$ cat config.mk
export PLATFORM = asap7
export DESIGN_NAME = lookup_arbiter
export DESIGN_NICKNAME = d
export VERILOG_FILES = /design/src/rtl/lookup_pkg.sv /design/src/rtl/rr_arbiter.sv /design/src/rtl/lookup_arbiter.sv
export SDC_FILE = /design/constraint.sdc
export NUM_CORES = 1
export LEC_CHECK = 0
export ABC_AREA = 1
export BUFFER_PORTS_ARGS = -buffer_cell BUFx2_ASAP7_75t_R
export CAP_MARGIN = 20
export CELL_PAD_IN_SITES_DETAIL_PLACEMENT = 0
export CELL_PAD_IN_SITES_GLOBAL_PLACEMENT = 1
export CORE_MARGIN = 2.5
export CORE_UTILIZATION = 42
export CORNER = BC
export CTS_BUF_LIST = BUFx8_ASAP7_75t_R
export CTS_CLUSTER_DIAMETER = 25
export CTS_CLUSTER_SIZE = 40
export DETAILED_ROUTE_END_ITERATION = 8
export GPL_TIMING_DRIVEN = 0
export PLACE_DENSITY = 0.83
export SYNTH_ARGS = -nofsm -noshare
export SYNTH_HDL_FRONTEND = slang
export SYNTH_SLANG_ARGS = --single-unit
$ cat constraint.sdc
# times in ps, capacitances in fF
create_clock -name i_clk -period 280 [get_ports i_clk]
set_input_delay 14 -clock i_clk [delete_from_list [all_inputs] [get_ports i_clk]]
set_output_delay 14 -clock i_clk [all_outputs]
set_load 2 [all_outputs]
$ cat src/rtl/lookup_pkg.sv
// Shared types and constants for the MAC lookup arbiter: FSM encoding,
// lookup tag format, seek_flag codes and bus widths.
package lookup_pkg;

    localparam int MAC_W  = 48;
    localparam int TAG_W  = 4;
    localparam int PORT_W = 3;
    localparam int SEEK_W = 2;
    localparam int IDX_W  = 3;

    // The engine only latches check inputs when the tag is nonzero, so every tag carries this prefix
    localparam logic TAG_PREFIX = 1'b1;

    typedef enum logic [1:0] {
        ST_IDLE  = 2'd0,
        ST_ISSUE = 2'd1,
        ST_WAIT  = 2'd2
    } state_t;

    typedef enum logic [SEEK_W-1:0] {
        SEEK_DDR    = 2'd0,
        SEEK_XBAR   = 2'd1,
        SEEK_TWOHOP = 2'd2,
        SEEK_VLB    = 2'd3
    } seek_t;

    function automatic logic [TAG_W-1:0] make_tag(input logic [IDX_W-1:0] idx);
        return {TAG_PREFIX, idx};
    endfunction

endpackage

$ cat src/rtl/rr_arbiter.sv
// Round-robin arbiter: searches upward from a rotating pointer with wrap and
// moves the pointer just past the winner whenever i_advance is strobed.
module rr_arbiter
    import lookup_pkg::*;
#(
    parameter int P_REQ_NUM = 4
) (
    input  logic                 i_clk,
    input  logic                 i_rst_n,
    input  logic [P_REQ_NUM-1:0] i_req,
    input  logic                 i_advance,
    output logic [P_REQ_NUM-1:0] o_grant,
    output logic [IDX_W-1:0]     o_idx
);

    localparam logic [IDX_W-1:0] LAST_IDX = IDX_W'(P_REQ_NUM - 1);

    logic [IDX_W-1:0]     r_ptr;
    logic [P_REQ_NUM-1:0] w_grant;
    logic [IDX_W-1:0]     w_idx;
    logic                 w_found;

    always_comb begin : p_search
        int k;
        k       = 0;
        w_grant = '0;
        w_idx   = '0;
        w_found = 1'b0;
        for (int i = 0; i < P_REQ_NUM; i++) begin
            k = int'(r_ptr) + i;
            if (k >= P_REQ_NUM) begin
                k = k - P_REQ_NUM;
            end
            if (!w_found && i_req[k]) begin
                w_found    = 1'b1;
                w_grant[k] = 1'b1;
                w_idx      = IDX_W'(k);
            end
        end
    end

    always_ff @(posedge i_clk or negedge i_rst_n) begin
        if (!i_rst_n) begin
            r_ptr <= '0;
        end else if (i_advance) begin
            r_ptr <= (w_idx == LAST_IDX) ? '0 : w_idx + 1'b1;
        end
    end

    assign o_grant = w_grant;
    assign o_idx   = w_idx;

endmodule

$ cat src/rtl/lookup_arbiter.sv
// Shares one MAC lookup engine among up to 8 requesters, one lookup in flight.
// Define LKUP_TIMEOUT_EN to abandon lookups after P_TIMEOUT cycles in WAIT.
module lookup_arbiter
    import lookup_pkg::*;
#(
    parameter int P_REQ_NUM = 4,
    parameter int P_TIMEOUT = 16
) (
    input  logic                       i_clk,
    input  logic                       i_rst_n,
    input  logic [P_REQ_NUM-1:0]       i_req_valid,
    input  logic [MAC_W*P_REQ_NUM-1:0] i_req_mac,
    output logic [P_REQ_NUM-1:0]       o_req_ready,
    output logic [MAC_W-1:0]           o_check_mac,
    output logic [TAG_W-1:0]           o_check_id,
    output logic                       o_check_valid,
    input  logic                       i_result_valid,
    input  logic [TAG_W-1:0]           i_check_id,
    input  logic [PORT_W-1:0]          i_outport,
    input  logic [SEEK_W-1:0]          i_seek_flag,
    output logic [P_REQ_NUM-1:0]       o_rsp_valid,
    output logic [PORT_W-1:0]          o_rsp_outport,
    output logic [SEEK_W-1:0]          o_rsp_seek_flag,
    output logic                       o_rsp_timeout
);

    state_t               r_state;
    state_t               w_state_nxt;

    logic [P_REQ_NUM-1:0] r_req_ready;
    logic [MAC_W-1:0]     r_check_mac;
    logic [TAG_W-1:0]     r_check_id;
    logic                 r_check_valid;
    logic [P_REQ_NUM-1:0] r_rsp_valid;
    logic [PORT_W-1:0]    r_rsp_outport;
    logic [SEEK_W-1:0]    r_rsp_seek_flag;
    logic [IDX_W-1:0]     r_gnt_idx;
    logic [P_REQ_NUM-1:0] r_owner;
    logic [MAC_W-1:0]     r_mac;

    logic [P_REQ_NUM-1:0] w_grant;
    logic [IDX_W-1:0]     w_gnt_idx;
    logic [MAC_W-1:0]     w_sel_mac;
    logic                 w_any_req;
    logic                 w_hit;
    logic                 w_expire;
    logic                 w_advance;
    logic                 w_latch;
    logic                 w_issue;
    logic                 w_rsp_load;
    logic                 w_rsp_timeout;

    assign w_any_req = |i_req_valid;
    assign w_hit     = (r_state == ST_WAIT) && i_result_valid && (i_check_id == r_check_id);

    rr_arbiter #(
        .P_REQ_NUM(P_REQ_NUM)
    ) u_rr_arbiter (
        .i_clk    (i_clk),
        .i_rst_n  (i_rst_n),
        .i_req    (i_req_valid),
        .i_advance(w_advance),
        .o_grant  (w_grant),
        .o_idx    (w_gnt_idx)
    );

    always_comb begin
        w_sel_mac = '0;
        for (int k = 0; k < P_REQ_NUM; k++) begin
            if (w_grant[k]) begin
                w_sel_mac = i_req_mac[k*MAC_W +: MAC_W];
            end
        end
    end

`ifdef LKUP_TIMEOUT_EN
    localparam int                CNT_W    = $clog2(P_TIMEOUT) + 1;
    localparam logic [CNT_W-1:0]  CNT_LAST = CNT_W'(P_TIMEOUT - 1);

    logic [CNT_W-1:0] r_wait_cnt;
    logic             r_rsp_timeout;

    always_ff @(posedge i_clk or negedge i_rst_n) begin
        if (!i_rst_n) begin
            r_wait_cnt <= '0;
        end else if (r_state != ST_WAIT) begin
            r_wait_cnt <= '0;
        end else begin
            r_wait_cnt <= r_wait_cnt + 1'b1;
        end
    end

    // A matching result in the expiry cycle takes precedence over the timeout
    assign w_expire = (r_state == ST_WAIT) && (r_wait_cnt == CNT_LAST) && !w_hit;

    always_ff @(posedge i_clk or negedge i_rst_n) begin
        if (!i_rst_n) begin
            r_rsp_timeout <= 1'b0;
        end else begin
            r_rsp_timeout <= w_rsp_load && w_rsp_timeout;
        end
    end

    assign o_rsp_timeout = r_rsp_timeout;
`else
    assign w_expire      = 1'b0;
    assign o_rsp_timeout = 1'b0;
`endif

    always_ff @(posedge i_clk or negedge i_rst_n) begin
        if (!i_rst_n) begin
            r_state <= ST_IDLE;
        end else begin
            r_state <= w_state_nxt;
        end
    end

    always_comb begin
        w_state_nxt = r_state;
        case (r_state)
            ST_IDLE:  if (w_any_req) w_state_nxt = ST_ISSUE;
            ST_ISSUE: w_state_nxt = ST_WAIT;
            ST_WAIT:  if (w_hit || w_expire) w_state_nxt = ST_IDLE;
            default:  w_state_nxt = ST_IDLE;
        endcase
    end

    always_comb begin
        w_advance     = 1'b0;
        w_latch       = 1'b0;
        w_issue       = 1'b0;
        w_rsp_load    = 1'b0;
        w_rsp_timeout = 1'b0;
        case (r_state)
            ST_IDLE: begin
                if (w_any_req) begin
                    w_advance = 1'b1;
                    w_latch   = 1'b1;
                end
            end
            ST_ISSUE: begin
                w_issue = 1'b1;
            end
            ST_WAIT: begin
                if (w_hit) begin
                    w_rsp_load = 1'b1;
                end else if (w_expire) begin
                    w_rsp_load    = 1'b1;
                    w_rsp_timeout = 1'b1;
                end
            end
            default: ;
        endcase
    end

    // Check tag and MAC are only reloaded at issue so the engine sees a stable nonzero tag afterwards
    always_ff @(posedge i_clk or negedge i_rst_n) begin
        if (!i_rst_n) begin
            r_req_ready     <= '0;
            r_check_mac     <= '0;
            r_check_id      <= '0;
            r_check_valid   <= 1'b0;
            r_rsp_valid     <= '0;
            r_rsp_outport   <= '0;
            r_rsp_seek_flag <= '0;
            r_gnt_idx       <= '0;
            r_owner         <= '0;
            r_mac           <= '0;
        end else begin
            r_req_ready   <= w_latch ? w_grant : '0;
            r_check_valid <= w_issue;
            r_rsp_valid   <= w_rsp_load ? r_owner : '0;
            if (w_latch) begin
                r_gnt_idx <= w_gnt_idx;
                r_owner   <= w_grant;
                r_mac     <= w_sel_mac;
            end
            if (w_issue) begin
                r_check_id  <= make_tag(r_gnt_idx);
                r_check_mac <= r_mac;
            end
            if (w_rsp_load) begin
                r_rsp_outport   <= w_rsp_timeout ? '0 : i_outport;
                r_rsp_seek_flag <= w_rsp_timeout ? SEEK_DDR : i_seek_flag;
            end
        end
    end

    assign o_req_ready     = r_req_ready;
    assign o_check_mac     = r_check_mac;
    assign o_check_id      = r_check_id;
    assign o_check_valid   = r_check_valid;
    assign o_rsp_valid     = r_rsp_valid;
    assign o_rsp_outport   = r_rsp_outport;
    assign o_rsp_seek_flag = r_rsp_seek_flag;

endmodule
Word-level counts from Yosys, hierarchy flattened
Cells that the tools add are included.
{"block": "word_totals", "wordCells": 106, "romBits": 0, "n_memories": 0, "out_inout_bits": 67, "latchBits": 0, "input_bits": 208, "register_bits": 126, "ramBits": 0}
{"block": "classes", "n_mul": 0, "n_addsub": 8, "n_eq_ne": 6, "n_div": 0, "reduce_logical": 15, "bitwise": 3, "n_lt_le_gt_ge": 12, "n_shift": 0, "muxes": 50}
{"cell": "two-way mux 48 bit", "n": 4}
{"cell": "greater-or-equal comparator 32 x 1 -> 1 bit (second input constant)", "n": 4}
{"cell": "< comparator 32 x 4 -> 1 bit (second input constant)", "n": 4}
{"cell": "two-way mux 32 bit", "n": 4}
{"cell": "greater-or-equal comparator 32 x 4 -> 1 bit (second input constant)", "n": 3}
{"cell": "subtractor 32 x 4 -> 32 bit (second input constant)", "n": 3}
{"cell": "two-way mux 4 bit", "n": 6}
{"cell": "two-way mux 1 bit", "n": 20}
{"cell": "two-way mux 3 bit", "n": 5}
{"cell": "bitwise OR 4 bit", "n": 3}
{"cell": "logical AND 1 bit", "n": 9}
{"cell": "adder 3 x 2 -> 4 bit (second input constant)", "n": 2}
{"cell": "binary-select mux 1 bit (select 2 bit)", "n": 4}
{"cell": "demux 1 bit (select 2 bit)", "n": 4}
{"cell": "case mux 2 bit (3 select lines)", "n": 1}
{"cell": "adder 3 x 1 -> 4 bit (second input constant)", "n": 1}
{"cell": "equality test 4 bit", "n": 1}
{"cell": "two-way mux 2 bit", "n": 2}
{"cell": "!= test 2 bit (second input constant)", "n": 2}
{"cell": "OR reduction 4 bit", "n": 1}
{"cell": "subtractor 3 x 3 -> 4 bit (second input constant)", "n": 1}
{"cell": "adder 3 x 1 -> 3 bit (second input constant)", "n": 1}
{"cell": "equality test 3 x 2 -> 1 bit (second input constant)", "n": 1}
{"cell": "greater-or-equal comparator 3 bit (second input constant)", "n": 1}
{"cell": "5 further kinds", "n": 7}

Logic depth before layout (Yosys ltp)
Gate-level depths: netlist of the first run.
{"block": "depth", "word_depth": 19, "ltp_mapped": 15, "mapped_depth_nobuf": 13}

Hierarchy
Synthesis of the first run repeated with hierarchy kept, for this count alone.
{"block": "unflattened", "cells_unflattened": 938, "area_unflattened_um2": 120.460}
{"mod": "lookup_arbiter", "n_inst": 1, "seq_area_each_um2": 46.627, "cells_per_inst": 857, "area_each_um2": 111.158}
{"mod": "rr_arbiter", "n_inst": 1, "seq_area_each_um2": 1.137, "cells_per_inst": 81, "area_each_um2": 9.302}

Worst setup path before layout of the first run
No wires, ideal clock.
{"block": "synth_timing", "kind": "flip-flop to flip-flop", "from": "register u_rr_arbiter.r_ptr[0]", "to": "register r_mac[47]", "path_buffers": 4, "arrival_time_ps": 245.7, "path_slack_ps": 19.2, "t_required_ps": 264.9, "synth_period_minus_slack_ps": 260.8, "setup_ps": 15.1, "path_stages_with_launch": 14, "path_cell_list": "DFFASRHQNx1 > BUFx6f > BUFx6f > NAND2x2 > AOI21x1 > NOR2x2 > NAND2x2 > NOR3x1 > NOR2x1 > BUFx3 > BUFx3 > AOI21x1 > NOR3x1 > AOI21x1"}
{"block": "synth_between", "elab_chain_cells": 19, "elab_cells_between_ends": 67, "classes_between": "add/sub (7); order compare (12); mux (35); bitwise (3); reduce/logical (10)"}
{"element": "from (decl)", "line": "rr_arbiter.sv:18", "source": "logic [IDX_W-1:0] r_ptr;"}
{"element": "from (signal assigned)", "line": "rr_arbiter.sv:46", "source": "r_ptr <= (w_idx == LAST_IDX) ? '0 : w_idx + 1'b1;"}
{"element": "branches (longest 14 deep; another with subtractor 32 x 4 -> 32 bit)"}
{"element": "two-way mux 4 bit *", "line": "rr_arbiter.sv:34", "source": "if (!w_found && i_req[k]) begin"}
{"element": "two-way mux 48 bit (3 in series)", "line": "lookup_arbiter.sv:70", "source": "if (w_grant[k]) begin"}
{"element": "two-way mux 48 bit *", "line": "lookup_arbiter.sv:70"}
{"element": "to (signal assigned)", "line": "lookup_arbiter.sv:176", "source": "r_mac <= w_sel_mac;"}
{"element": "to (decl)", "line": "lookup_arbiter.sv:39", "source": "logic [MAC_W-1:0] r_mac;"}
Mark *: on every way between the ends. The select of a mux whose other input is x is not followed.
A chain may end at the register's enable or synchronous reset.

Final worst setup path of the first run
{"block": "layout_timing", "from": "register u_rr_arbiter.r_ptr[0]", "to": "register r_mac[38]"}
The elaborated chain is that of the path after synthesis.

==> metrics.txt, run 1 <==
clk slew on worst S/H paths=15 ps; XOR/XNOR share of the synthesized area=0.259%; Synth top area share=38.2%; Max IR drop VDD=0.00891 V; DRT iter0 DRCs=133; Post-synth ARST share=100%; fillers=1,571; Worst EP required=313 ps; CTS Buffer Depth=2; headroom to the max-slew limit=69.5%; CP top delay family=buffers and inverters; CP Capture Type=flip-flop; M2 usage=17.3%; CTS sink count=125; compound-gate portion of the synthesized area=29.2%; Synth warnings=1; post-DP HPWL=2810 µm; Max Clock Skew=4.22 ps; max-cap violations=0; sequential-to-total area share from yosys stat=38.2%; status=completed; GRT Util Overall=9.06%; switching power=0.00281 W; Setup Viol. Count Final=0; H-tree Lvls=4; simple-gate share of the synthesized area=18.5%; Inserted Diodes=0; Max Freq=3.69 GHz; routed wire length=3690 µm; clock tree root buffer cell=BUFx8; Tightest Pin Transition=97.5 ps; PD cells=33,200 mW/mm²; Setup WS pre-CTS=-14.4 ps; via count=10.8k; Clock Latency Late Sink=49 ps; setup TNS=0 ps; Synth cell types=26; top_reg_cell synth=DFFASRHQNx1; grt peak-use layer=M3; internal power=0.00322 W; IO Pins=275; Routed Antenna Nets=0; DRC Markers=0; per-cell routed wire length=2.01 µm; CTS tree=built; pin count of the biggest net entering global routing=61; largest family of logic cells by synthesized area=compound AO/OA/AOI/OAI gates; Core Area=287 µm²; Starting Density=43.2%; Critical-path top delay cell=DFFASRHQNx1; clock power share=10.4%; top post-synthesis cells by area=DFFASRHQNx1 (38%), AOI21x1 (23%), INVx1 (9.1%), NOR2x1 (7.0%), NOR3x1 (7.0%); Final Hold Viols=0; Synth area leader=DFFASRHQNx1; DR vias/cell=5.90; DR pass1 iterations=4; M4 GRT Util=4.16%; Setup CP Type=reg -> reg; vias in the first global route=10.5k; Die Ht=22.2 µm; die area=492 µm²; Rows=62; CTS buffer count=17; total grt overflow=0; most frequent cell after synthesis=INVx1; Most common cell on crit path=BUFx6f; Final Total Pwr=0.00604 W; Final min period=271 ps; CP Max Fanout=10; GR M3 Demand/Resource=18.2%; GPL Wtd Cong=0.532; crit-path cells=BUFx6f, BUFx12f, OAI21x1, BUFx3, BUFx3, OAI21x1, NOR2x1, NAND3x2, BUFx6f, BUFx6f, AOI21x1, NOR3x1, AOI21x1; fin nets=1,907; input/output buffers=273; sw frac=46.6%; Worst Slack Setup Final=8.72 ps; global-route wire length before repair=5570 µm; unrepaired setup endpoints after global routing=true; Cells after Synth=990; register bit count reported by yosys=125; fin util=63.4%; Flop pwr share=22.1%; syn_area_per_cell=0.125 µm²; post-synthesis cell area=124 µm²; nature of the critical path startpoint=flip-flop; max incr delay on CP=43 ps; leakage power=87.2 nW; share of cells above drive strength 1=41.3%; fin. max-slew vios=0; area grow syn2layout=46.7%; data arrival time of the worst path=304 ps; Chip Width=22.2 µm; CP Buf/Inv Count=6; adder-cell share of the synthesized area=0%; final worst path period share=96.9%; Hold Slack=2.57 ps; Logic pwr share=67.5%; top post-synthesis cells by count=INVx1 (257), AOI21x1 (249), DFFASRHQNx1 (125); Hold Path Class=in -> reg
[state kept, by name (all words and copies together), names as in the netlist]
name                count
o_rsp_seek_flag         2
o_check_mac            48
r_state                 2
o_req_ready             4
u_rr_arbiter.r_ptr      3
r_owner                 4
r_gnt_idx               2
o_check_valid           1
r_mac                  48
o_rsp_valid             4
o_rsp_outport           3
o_check_id              4
[layout by cell type (no fill, tap or decap), types with 2 or more instances in the layout]
master / n
DFFASRHQNx1: 125
CKINVDCx5p33: 4
BUFx12f: 3
XNOR2x2: 2
AOI21x1: 249
NAND2x2: 3
AND3x1: 2
BUFx8: 18
OAI21x1: 8
NAND2x1: 19
BUFx2: 570
AO21x1: 66
BUFx6f: 15
INVx2: 7
INVx4: 2
OR4x1: 2
NOR3x1: 54
INVx3: 2
NOR2x2: 4
BUFx3: 34
NOR2x1: 98
INVx1: 254
BUFx10: 2
AND2x2: 29
OA21x2: 2
BUFx16f: 2
TIEHIx1: 125
INVx5: 4
[logic make-up after synthesis]
group | Yosys count
other cells | 2
xor+xnor | 2
compound gates | 327
flops | 125
buf+inv | 322
simple gates | 212
[metal layers]
metal / share of wire (%) / wire, µm / vias up
M3: 47 / 1740 / 592
M7: 0 / 0 / -
M6: 0 / 0 / 0
M1: - / - / 4339
M5: 8.9 / 327 / 0
M4: 11 / 399 / 210
M2: 33 / 1220 / 5689
[power by group through the flow]
| stage | registers, W | clock network (W) | logic, W |
|---|---|---|---|
| finish | 0.00133 | 0.000628 | 0.00407 |
| global route | 0.00135 | 0.000661 | 0.00429 |
| CTS | 0.00133 | 0.000638 | 0.00387 |
| detailed placement | 0.00135 | 0 | 0.00374 |
| global placement | 0.00135 | 0 | 0.00372 |
| floorplan | 0.00133 | 0 | 0.00313 |
[worst register-to-register path, delay by kind of cell (launching register included)]
kind            cells  stage delay (ps)
compound gates      4               57
buf+inv             6              108
flops               1               43
simple gates        3               47
[per-stage QoR]
step / std cells / instance area (µm²)
after global routing: 1836 / 182
after detailed placement: 1513 / 154
after CTS: 1816 / 179
after global placement: 1511 / 153
final: 1836 / 182
after floorplan: 1114 / 129
[timing repair]
item	in CTS	in global routing
hold endpoints to repair	118	0
setup buffers	7	19
setup endpoints to repair	40	49
cloned	0	3
gates resized for setup	6	35
hold buffers	267	0
pin swaps	2	17
[layout make-up]
type	instances	area, µm²	area share (%)
buffer	58	6.08	3.34
tie	126	5.51	3.03
multi-input combinational	541	59.7	32.8
timing repair buffer	571	42.8	23.6
clock inverter	14	2.11	1.16
inverter	259	11.4	6.28
sequential	125	47.4	26.1
tap	124	3.62	1.99
clock buffer	18	3.15	1.73
[worst paths after layout]
kind                                  startpoint               to  slack, ps  cells past startpoint
max                        u_rr_arbiter.r_ptr[0]        r_mac[38]          9                     13
min                               i_req_mac[180]        r_mac[36]          3                      5
max reg2reg                u_rr_arbiter.r_ptr[0]        r_mac[38]          9                     13
min reg2reg                           r_owner[3]       r_owner[3]         42                      1
max in group asynchronous                i_rst_n  o_check_mac[39]        201                      6
min in group asynchronous                i_rst_n         r_mac[8]         11                      5
(Power assumes the default switching activity.)
==> run 2: changes to the inputs <==
--- a/config.mk
+++ b/config.mk
@@ -5,12 +5,11 @@
 export SDC_FILE = /design/constraint.sdc
 export NUM_CORES = 1
 export LEC_CHECK = 0
-export ABC_AREA = 1
+export ABC_AREA = 0
 export BUFFER_PORTS_ARGS = -buffer_cell BUFx2_ASAP7_75t_R
 export CAP_MARGIN = 20
 export CELL_PAD_IN_SITES_DETAIL_PLACEMENT = 0
 export CELL_PAD_IN_SITES_GLOBAL_PLACEMENT = 1
-export CORE_MARGIN = 2.5
 export CORE_UTILIZATION = 42
 export CORNER = BC
 export CTS_BUF_LIST = BUFx8_ASAP7_75t_R
==> metrics.txt, run 2 <==
status=completed; DRC Markers=0; crit-path cells=BUFx6f, INVx3, AND4x1, AO22x1, BUFx2, BUFx3, AOI21x1, OA221x2, BUFx2, AOI22x1, BUFx2; input/output buffers=270; fillers=1,464; global-route wire length before repair=4450 µm; most frequent cells in the layout=BUFx2 (493), INVx1 (172), DFFASRHQNx1 (125), TIEHIx1 (125), OA21x2 (62); DR pass1 iterations=3; Inserted Diodes=0; CP Max Fanout=10; Final Hold Viols=0; Synth cell types=31; Synth top area share=43.7%; routed wire length=2890 µm; unrepaired setup endpoints after global routing=false; post-CTS sizing=0; Core Area=255 µm²; headroom to the max-slew limit=57.2%; post-synthesis cell area=108 µm²; via count=9,274; top post-synthesis cells by count=INVx1 (172), DFFASRHQNx1 (125), OA21x2 (62); CTS sink count=125; Rows=59; Inst Count DP=1,256; Max Used Layer=M5; final worst path period share=93.6%; GPL Wtd Cong=0.539; max incr delay on CP=57 ps; per-cell routed wire length=1.95 µm; M2 WL=1010 µm; share of cells above drive strength 1=50.6%; clock tree root buffer cell=BUFx8; leakage power=76.6 nW; postcts setup bufs=0; top post-synthesis cells by area=DFFASRHQNx1 (44%), OA221x2 (10%), INVx1 (6.9%), AOI22x1 (6.5%), OA21x2 (5.8%); Routed Antenna Nets=0; most common cell after layout, fill and taps aside=BUFx2; DR vias/cell=6.27; PD cells=29,400 mW/mm²; syn_area_per_cell=0.146 µm²; clk slew on worst S/H paths=15 ps; Most common cell on crit path=BUFx2; data arrival time of the worst path=298 ps; area grow syn2layout=44.3%; non-filler instance count after layout=1,478; CTS buffer count=17; max-cap violations=0; Max Clock Skew=3.04 ps; CP Capture Type=flip-flop; Clock Latency Late Sink=48 ps; sequential-to-total area share from yosys stat=43.7%; FF+latch area=47.4 µm²; Final min period=262 ps; Critical-path top delay cell=DFFASRHQNx1; Tightest Pin Transition=137 ps; Worst EP required=316 ps; vias in the first global route=9,127; post-DP HPWL=2170 µm; Synth area leader=DFFASRHQNx1; Post-synth ARST share=100%; most frequent cell after synthesis=INVx1; Post-CTS Hold Buffers=186; Synth warnings=1; Setup CP Type=reg -> reg; fin. max-slew vios=0; Die Ht=18.1 µm; Starting Density=42.5%; register bit count reported by yosys=125; H-tree Lvls=4; multi-input logic area=47.9 µm²; pin count of the biggest net entering global routing=49; GRT Util Overall=10.8%; Hold Path Class=in -> reg; fin nets=1,555; Max Freq=3.82 GHz; IO Pins=275; nature of the critical path startpoint=flip-flop; Max IR drop VDD=0.00926 V; Cells after Synth=742; die area=326 µm²; Setup Viol. Count Final=0; top_reg_cell synth=DFFASRHQNx1; DRT iter0 DRCs=158; total grt overflow=0; Chip Width=18.1 µm; setup TNS=0 ps; CTS tree=built; M4 wire len=295 µm; CTS Buffer Depth=2; M3 routed WL=1390 µm
## run 2: cell count changes after synthesis, moves of 5 or more
cell     before  now
INVx1       257  172
OA21x2        2   62
AO21x1       66   12
OAI21x1       8   48
BUFx2        41   34
NOR3x1       54    1
NOR2x1       99    9
AND3x1        2    7
AND2x2       29   11
OA221x2       0   48
BUFx3         9   17
NAND2x1      19   60
AOI22x1       0   48
AOI21x1     249   53
## run 2: through the flow
| step | util (%) | hold WS, ps | cell area, µm² | setup WS [ps] | total power [W] |
|---|---|---|---|---|---|
| 6_report | 61.4 | 1.92 | 156 | 17.9 | 0.00460 |
| 5_1_grt | 61.4 | 0.126 | 156 | 10.7 | 0.00476 |
| 4_1_cts | 61.3 | 0.123 | 156 | 21.2 | 0.00460 |
| 3_5_place_dp | 54.0 | 26.9 | 138 | 37.6 | 0.00369 |
| 3_3_place_gp | 53.8 | 27.3 | 137 | 38.6 | 0.00368 |
| 2_1_floorplan | - | -2.90 | 114 | 58.9 | 0.00319 |
## run 2: cell type report
cell class / instances / share of cell area [%]
sequential: 125 / 30.3
timing repair buffer: 462 / 21.9
tap: 118 / 2.20
clock inverter: 15 / 1.28
multi-input combinational: 380 / 30.6
tie: 126 / 3.53
buffer: 60 / 3.36
inverter: 175 / 4.93
clock buffer: 17 / 1.90
## run 2: worst paths after layout
kind	start	end	depth (start not counted)	slack, ps
max in group asynchronous	i_rst_n	r_mac[1]	5	206
min	i_req_mac[147]	r_mac[3]	5	2
max reg2reg	u_rr_arbiter.r_ptr[1]	r_mac[4]	11	18
min in group asynchronous	i_rst_n	r_mac[34]	5	12
max	u_rr_arbiter.r_ptr[1]	r_mac[4]	11	18
min reg2reg	r_owner[0]	o_rsp_valid[0]	1	37
## run 2: worst max-delay path, delay by kind of cell, from the launching register on
family	cells	cell delay, ps
AOI/OAI and AO/OA	4	57
buffers and inverters	6	110
DFF	1	57
and+or+nand+nor	1	22
## run 2: cell families (layout without fill, tap and decap cells)
kind of cell / Yosys count / count (layout) / synth area share (%)
buf+inv: 235 / 729 / 12.0
other cells: 2 / 126 / 0.0808
xor+xnor: 4 / 4 / 0.592
simple gates: 97 / 97 / 8.14
compound gates: 279 / 279 / 35.5
flops: 125 / 125 / 43.7
## run 2: per-layer routing
metal  vias to the layer above  track usage, %
M2                        4922            23.3
M6                           0               0
M3                         616            22.1
M5                           0            4.02
M4                         201            3.40
M1                        3535               -
M7                           -               0
## run 2: where the power goes
part	switching (W)	total, W	internal (W)	leakage (nW)
combinational	0.00132	0.00259	0.00127	57.9
sequential	0.000208	0.00139	0.00118	15.0
clock	0.000312	0.000620	0.000308	3.63
==> run 3: changes to the inputs <==
--- a/config.mk
+++ b/config.mk
@@ -10,14 +10,15 @@
 export CAP_MARGIN = 20
 export CELL_PAD_IN_SITES_DETAIL_PLACEMENT = 0
 export CELL_PAD_IN_SITES_GLOBAL_PLACEMENT = 1
-export CORE_UTILIZATION = 42
+export CORE_ASPECT_RATIO = 1.5
+export CORE_UTILIZATION = 38
 export CORNER = BC
 export CTS_BUF_LIST = BUFx8_ASAP7_75t_R
 export CTS_CLUSTER_DIAMETER = 25
 export CTS_CLUSTER_SIZE = 40
 export DETAILED_ROUTE_END_ITERATION = 8
 export GPL_TIMING_DRIVEN = 0
-export PLACE_DENSITY = 0.83
+export PLACE_DENSITY = 0.79
 export SYNTH_ARGS = -nofsm -noshare
 export SYNTH_HDL_FRONTEND = slang
 export SYNTH_SLANG_ARGS = --single-unit
==> constraint.sdc (replaced) <==
# times in ps, capacitances in fF
create_clock -name i_clk -period 230 [get_ports i_clk]
set_input_delay 46 -clock i_clk [delete_from_list [all_inputs] [get_ports i_clk]]
set_output_delay 46 -clock i_clk [all_outputs]
set_load 2 [all_outputs]
==> metrics.txt, run 3 (synthesis gave the netlist of run 2 again) <==
total grt overflow=0; CTS sink count=125; RR Startpoint=u_rr_arbiter.r_ptr[1]; max incr delay on CP=50 ps; most common cell after layout, fill and taps aside=BUFx2; post-DP HPWL=2290 µm; Worst Setup EP=r_mac[38]; fin util=51.4%; Core Area=281 µm²; Final min period=229 ps; data arrival time of the worst path=260 ps; via count=8,458; Worst EP required=262 ps; Hold Slack=3.73 ps; headroom to the max-slew limit=59.2%; Worst Setup SP=u_rr_arbiter.r_ptr[1]; Chip Width=15.8 µm; Flop pwr share=31.8%; DRC Markers=0; Reg2Reg Setup Slack=1 ps; Clock Latency Late Sink=48 ps; Area after DPL=139 µm²; per-cell routed wire length=2.19 µm; fillers=1,602; nature of the critical path startpoint=flip-flop; Worst Reg2Reg Path Length in Cells=10; internal power=0.00322 W; DRT iter0 DRCs=147; fin. max-slew vios=0; GPL Wtd Cong=0.562; die area=358 µm²; most frequent cells in the layout=BUFx2 (297), INVx1 (173), DFFASRHQNx1 (125), TIEHIx1 (125), OA21x2 (62); Starting Density=38.5%; share of cells above drive strength 1=42.8%; area grow syn2layout=33.5%; Routed Antenna Nets=0; PD cells=36,700 mW/mm²; vias in the first global route=8,132; Die Ht=22.7 µm; Design Area, Final=145 µm²; Critical-path top delay cell=DFFASRHQNx1; Inserted Diodes=0; Setup Viol. Count Final=0; CTS Buffer Depth=2; Rows=76; final worst path period share=99.5%; H-tree Lvls=4; status=completed; sw frac=39.4%; Max Clock Skew=2.74 ps; Final Hold Viols=0; routed wire length=2900 µm; Setup CP Type=reg -> reg; Logic pwr share=54.0%; GRT Util Overall=9.93%; DR pass1 iterations=3; CTS buffer count=17; fin nets=1,372; Post-CTS Hold Buffers=0; clock tree root buffer cell=BUFx8; leakage power=69.6 nW; switching power=0.00210 W; CP Capture Type=flip-flop; Most common cell on crit path=BUFx3; global-route wire length before repair=4360 µm; clock power share=14.3%; pin count of the biggest net entering global routing=48; clk slew on worst S/H paths=11 ps; IO Pins=275; CP Max Fanout=10; Hold Path Class=in -> async; unrepaired setup endpoints after global routing=true; Tightest Pin Transition=131 ps; worst r2r dst=r_mac[38]; max-cap violations=0; non-filler instance count after layout=1,327; crit-path cells=BUFx3, NOR3x1, AND3x1, AO21x1, OA211x2, BUFx3, BUFx6f, BUFx12f, OAI21x1, AOI22x1; CTS tree=built; DR vias/cell=6.37; Max IR drop VDD=0.00706 V; Inst Count DP=1,290; Max Freq=4.37 GHz; input/output buffers=270
-- run 3: cell type report --
class	count	area (µm²)	area share [%]
tie	126	5.51	3.81
timing repair buffer	279	21.0	14.5
multi-input combinational	380	47.9	33.2
sequential	125	47.4	32.8
tap	152	4.43	3.07
clock inverter	8	0.510	0.353
clock buffer	22	3.85	2.66
buffer	60	6.24	4.32
inverter	175	7.73	5.34
-- run 3: through the flow --
| stage | power [W] | setup WS [ps] | TNS (ps) |
|---|---|---|---|
| after CTS | 0.00528 | -0.711 | -1.86 |
| after detailed placement | 0.00450 | -21.8 | -655 |
| after floorplan | 0.00389 | 8.91 | 0 |
| after global placement | 0.00449 | -20.8 | -606 |
| after global routing | 0.00551 | -4.27 | -21.9 |
| final | 0.00531 | 1.18 | 0 |
-- run 3: how the worst min path moves through the flow --
stage | startpoint | to | slack (ps) | depth (start not counted)
2_1_floorplan | i_rst_n | o_check_id[0] | 29 | 0
6_report | i_rst_n | o_check_mac[14] | 4 | 1
5_1_grt | i_rst_n | o_check_mac[14] | 2 | 1
3_3_place_gp | r_mac[39] | r_mac[39] | 40 | 1
3_5_place_dp | r_owner[0] | o_rsp_valid[0] | 40 | 1
4_1_cts | i_rst_n | o_check_mac[14] | 5 | 1
-- run 3: worst max-delay path, delay by kind of cell (launching register included) --
| family | cells | cell delay [ps] |
|---|---|---|
| buf+inv | 4 | 71 |
| compound gates | 4 | 50 |
| simple gates | 2 | 34 |
| flops | 1 | 50 |
-- run 3: power groups by stage --
| stage | clock (W) | sequential (W) | combinational (W) |
|---|---|---|---|
| 3_3_place_gp | 0 | 0.00172 | 0.00277 |
| 6_report | 0.000758 | 0.00169 | 0.00287 |
| 4_1_cts | 0.000770 | 0.00169 | 0.00282 |
| 2_1_floorplan | 0 | 0.00168 | 0.00221 |
| 3_5_place_dp | 0 | 0.00171 | 0.00279 |
| 5_1_grt | 0.000798 | 0.00171 | 0.00300 |
-- run 3: routing by layer --
metal	GRT usage, %	vias to the layer above	part of all wire [%]	routed length [µm]
M2	19.9	4558	33	970
M7	0	-	0	0
M3	19.9	536	48	1400
M6	0	0	0	0
M1	-	3167	-	-
M4	3.29	197	8.9	259
M5	5.86	0	9.3	270
-- run 3: what timing repair did --
item / in CTS / in global routing
pin swaps: 1 / 1
setup buffers: 3 / 3
endpoints found under the setup margin: 49 / 49
hold endpoints to repair: 0 / 0
resized for setup: 2 / 32
cloned: 0 / 1
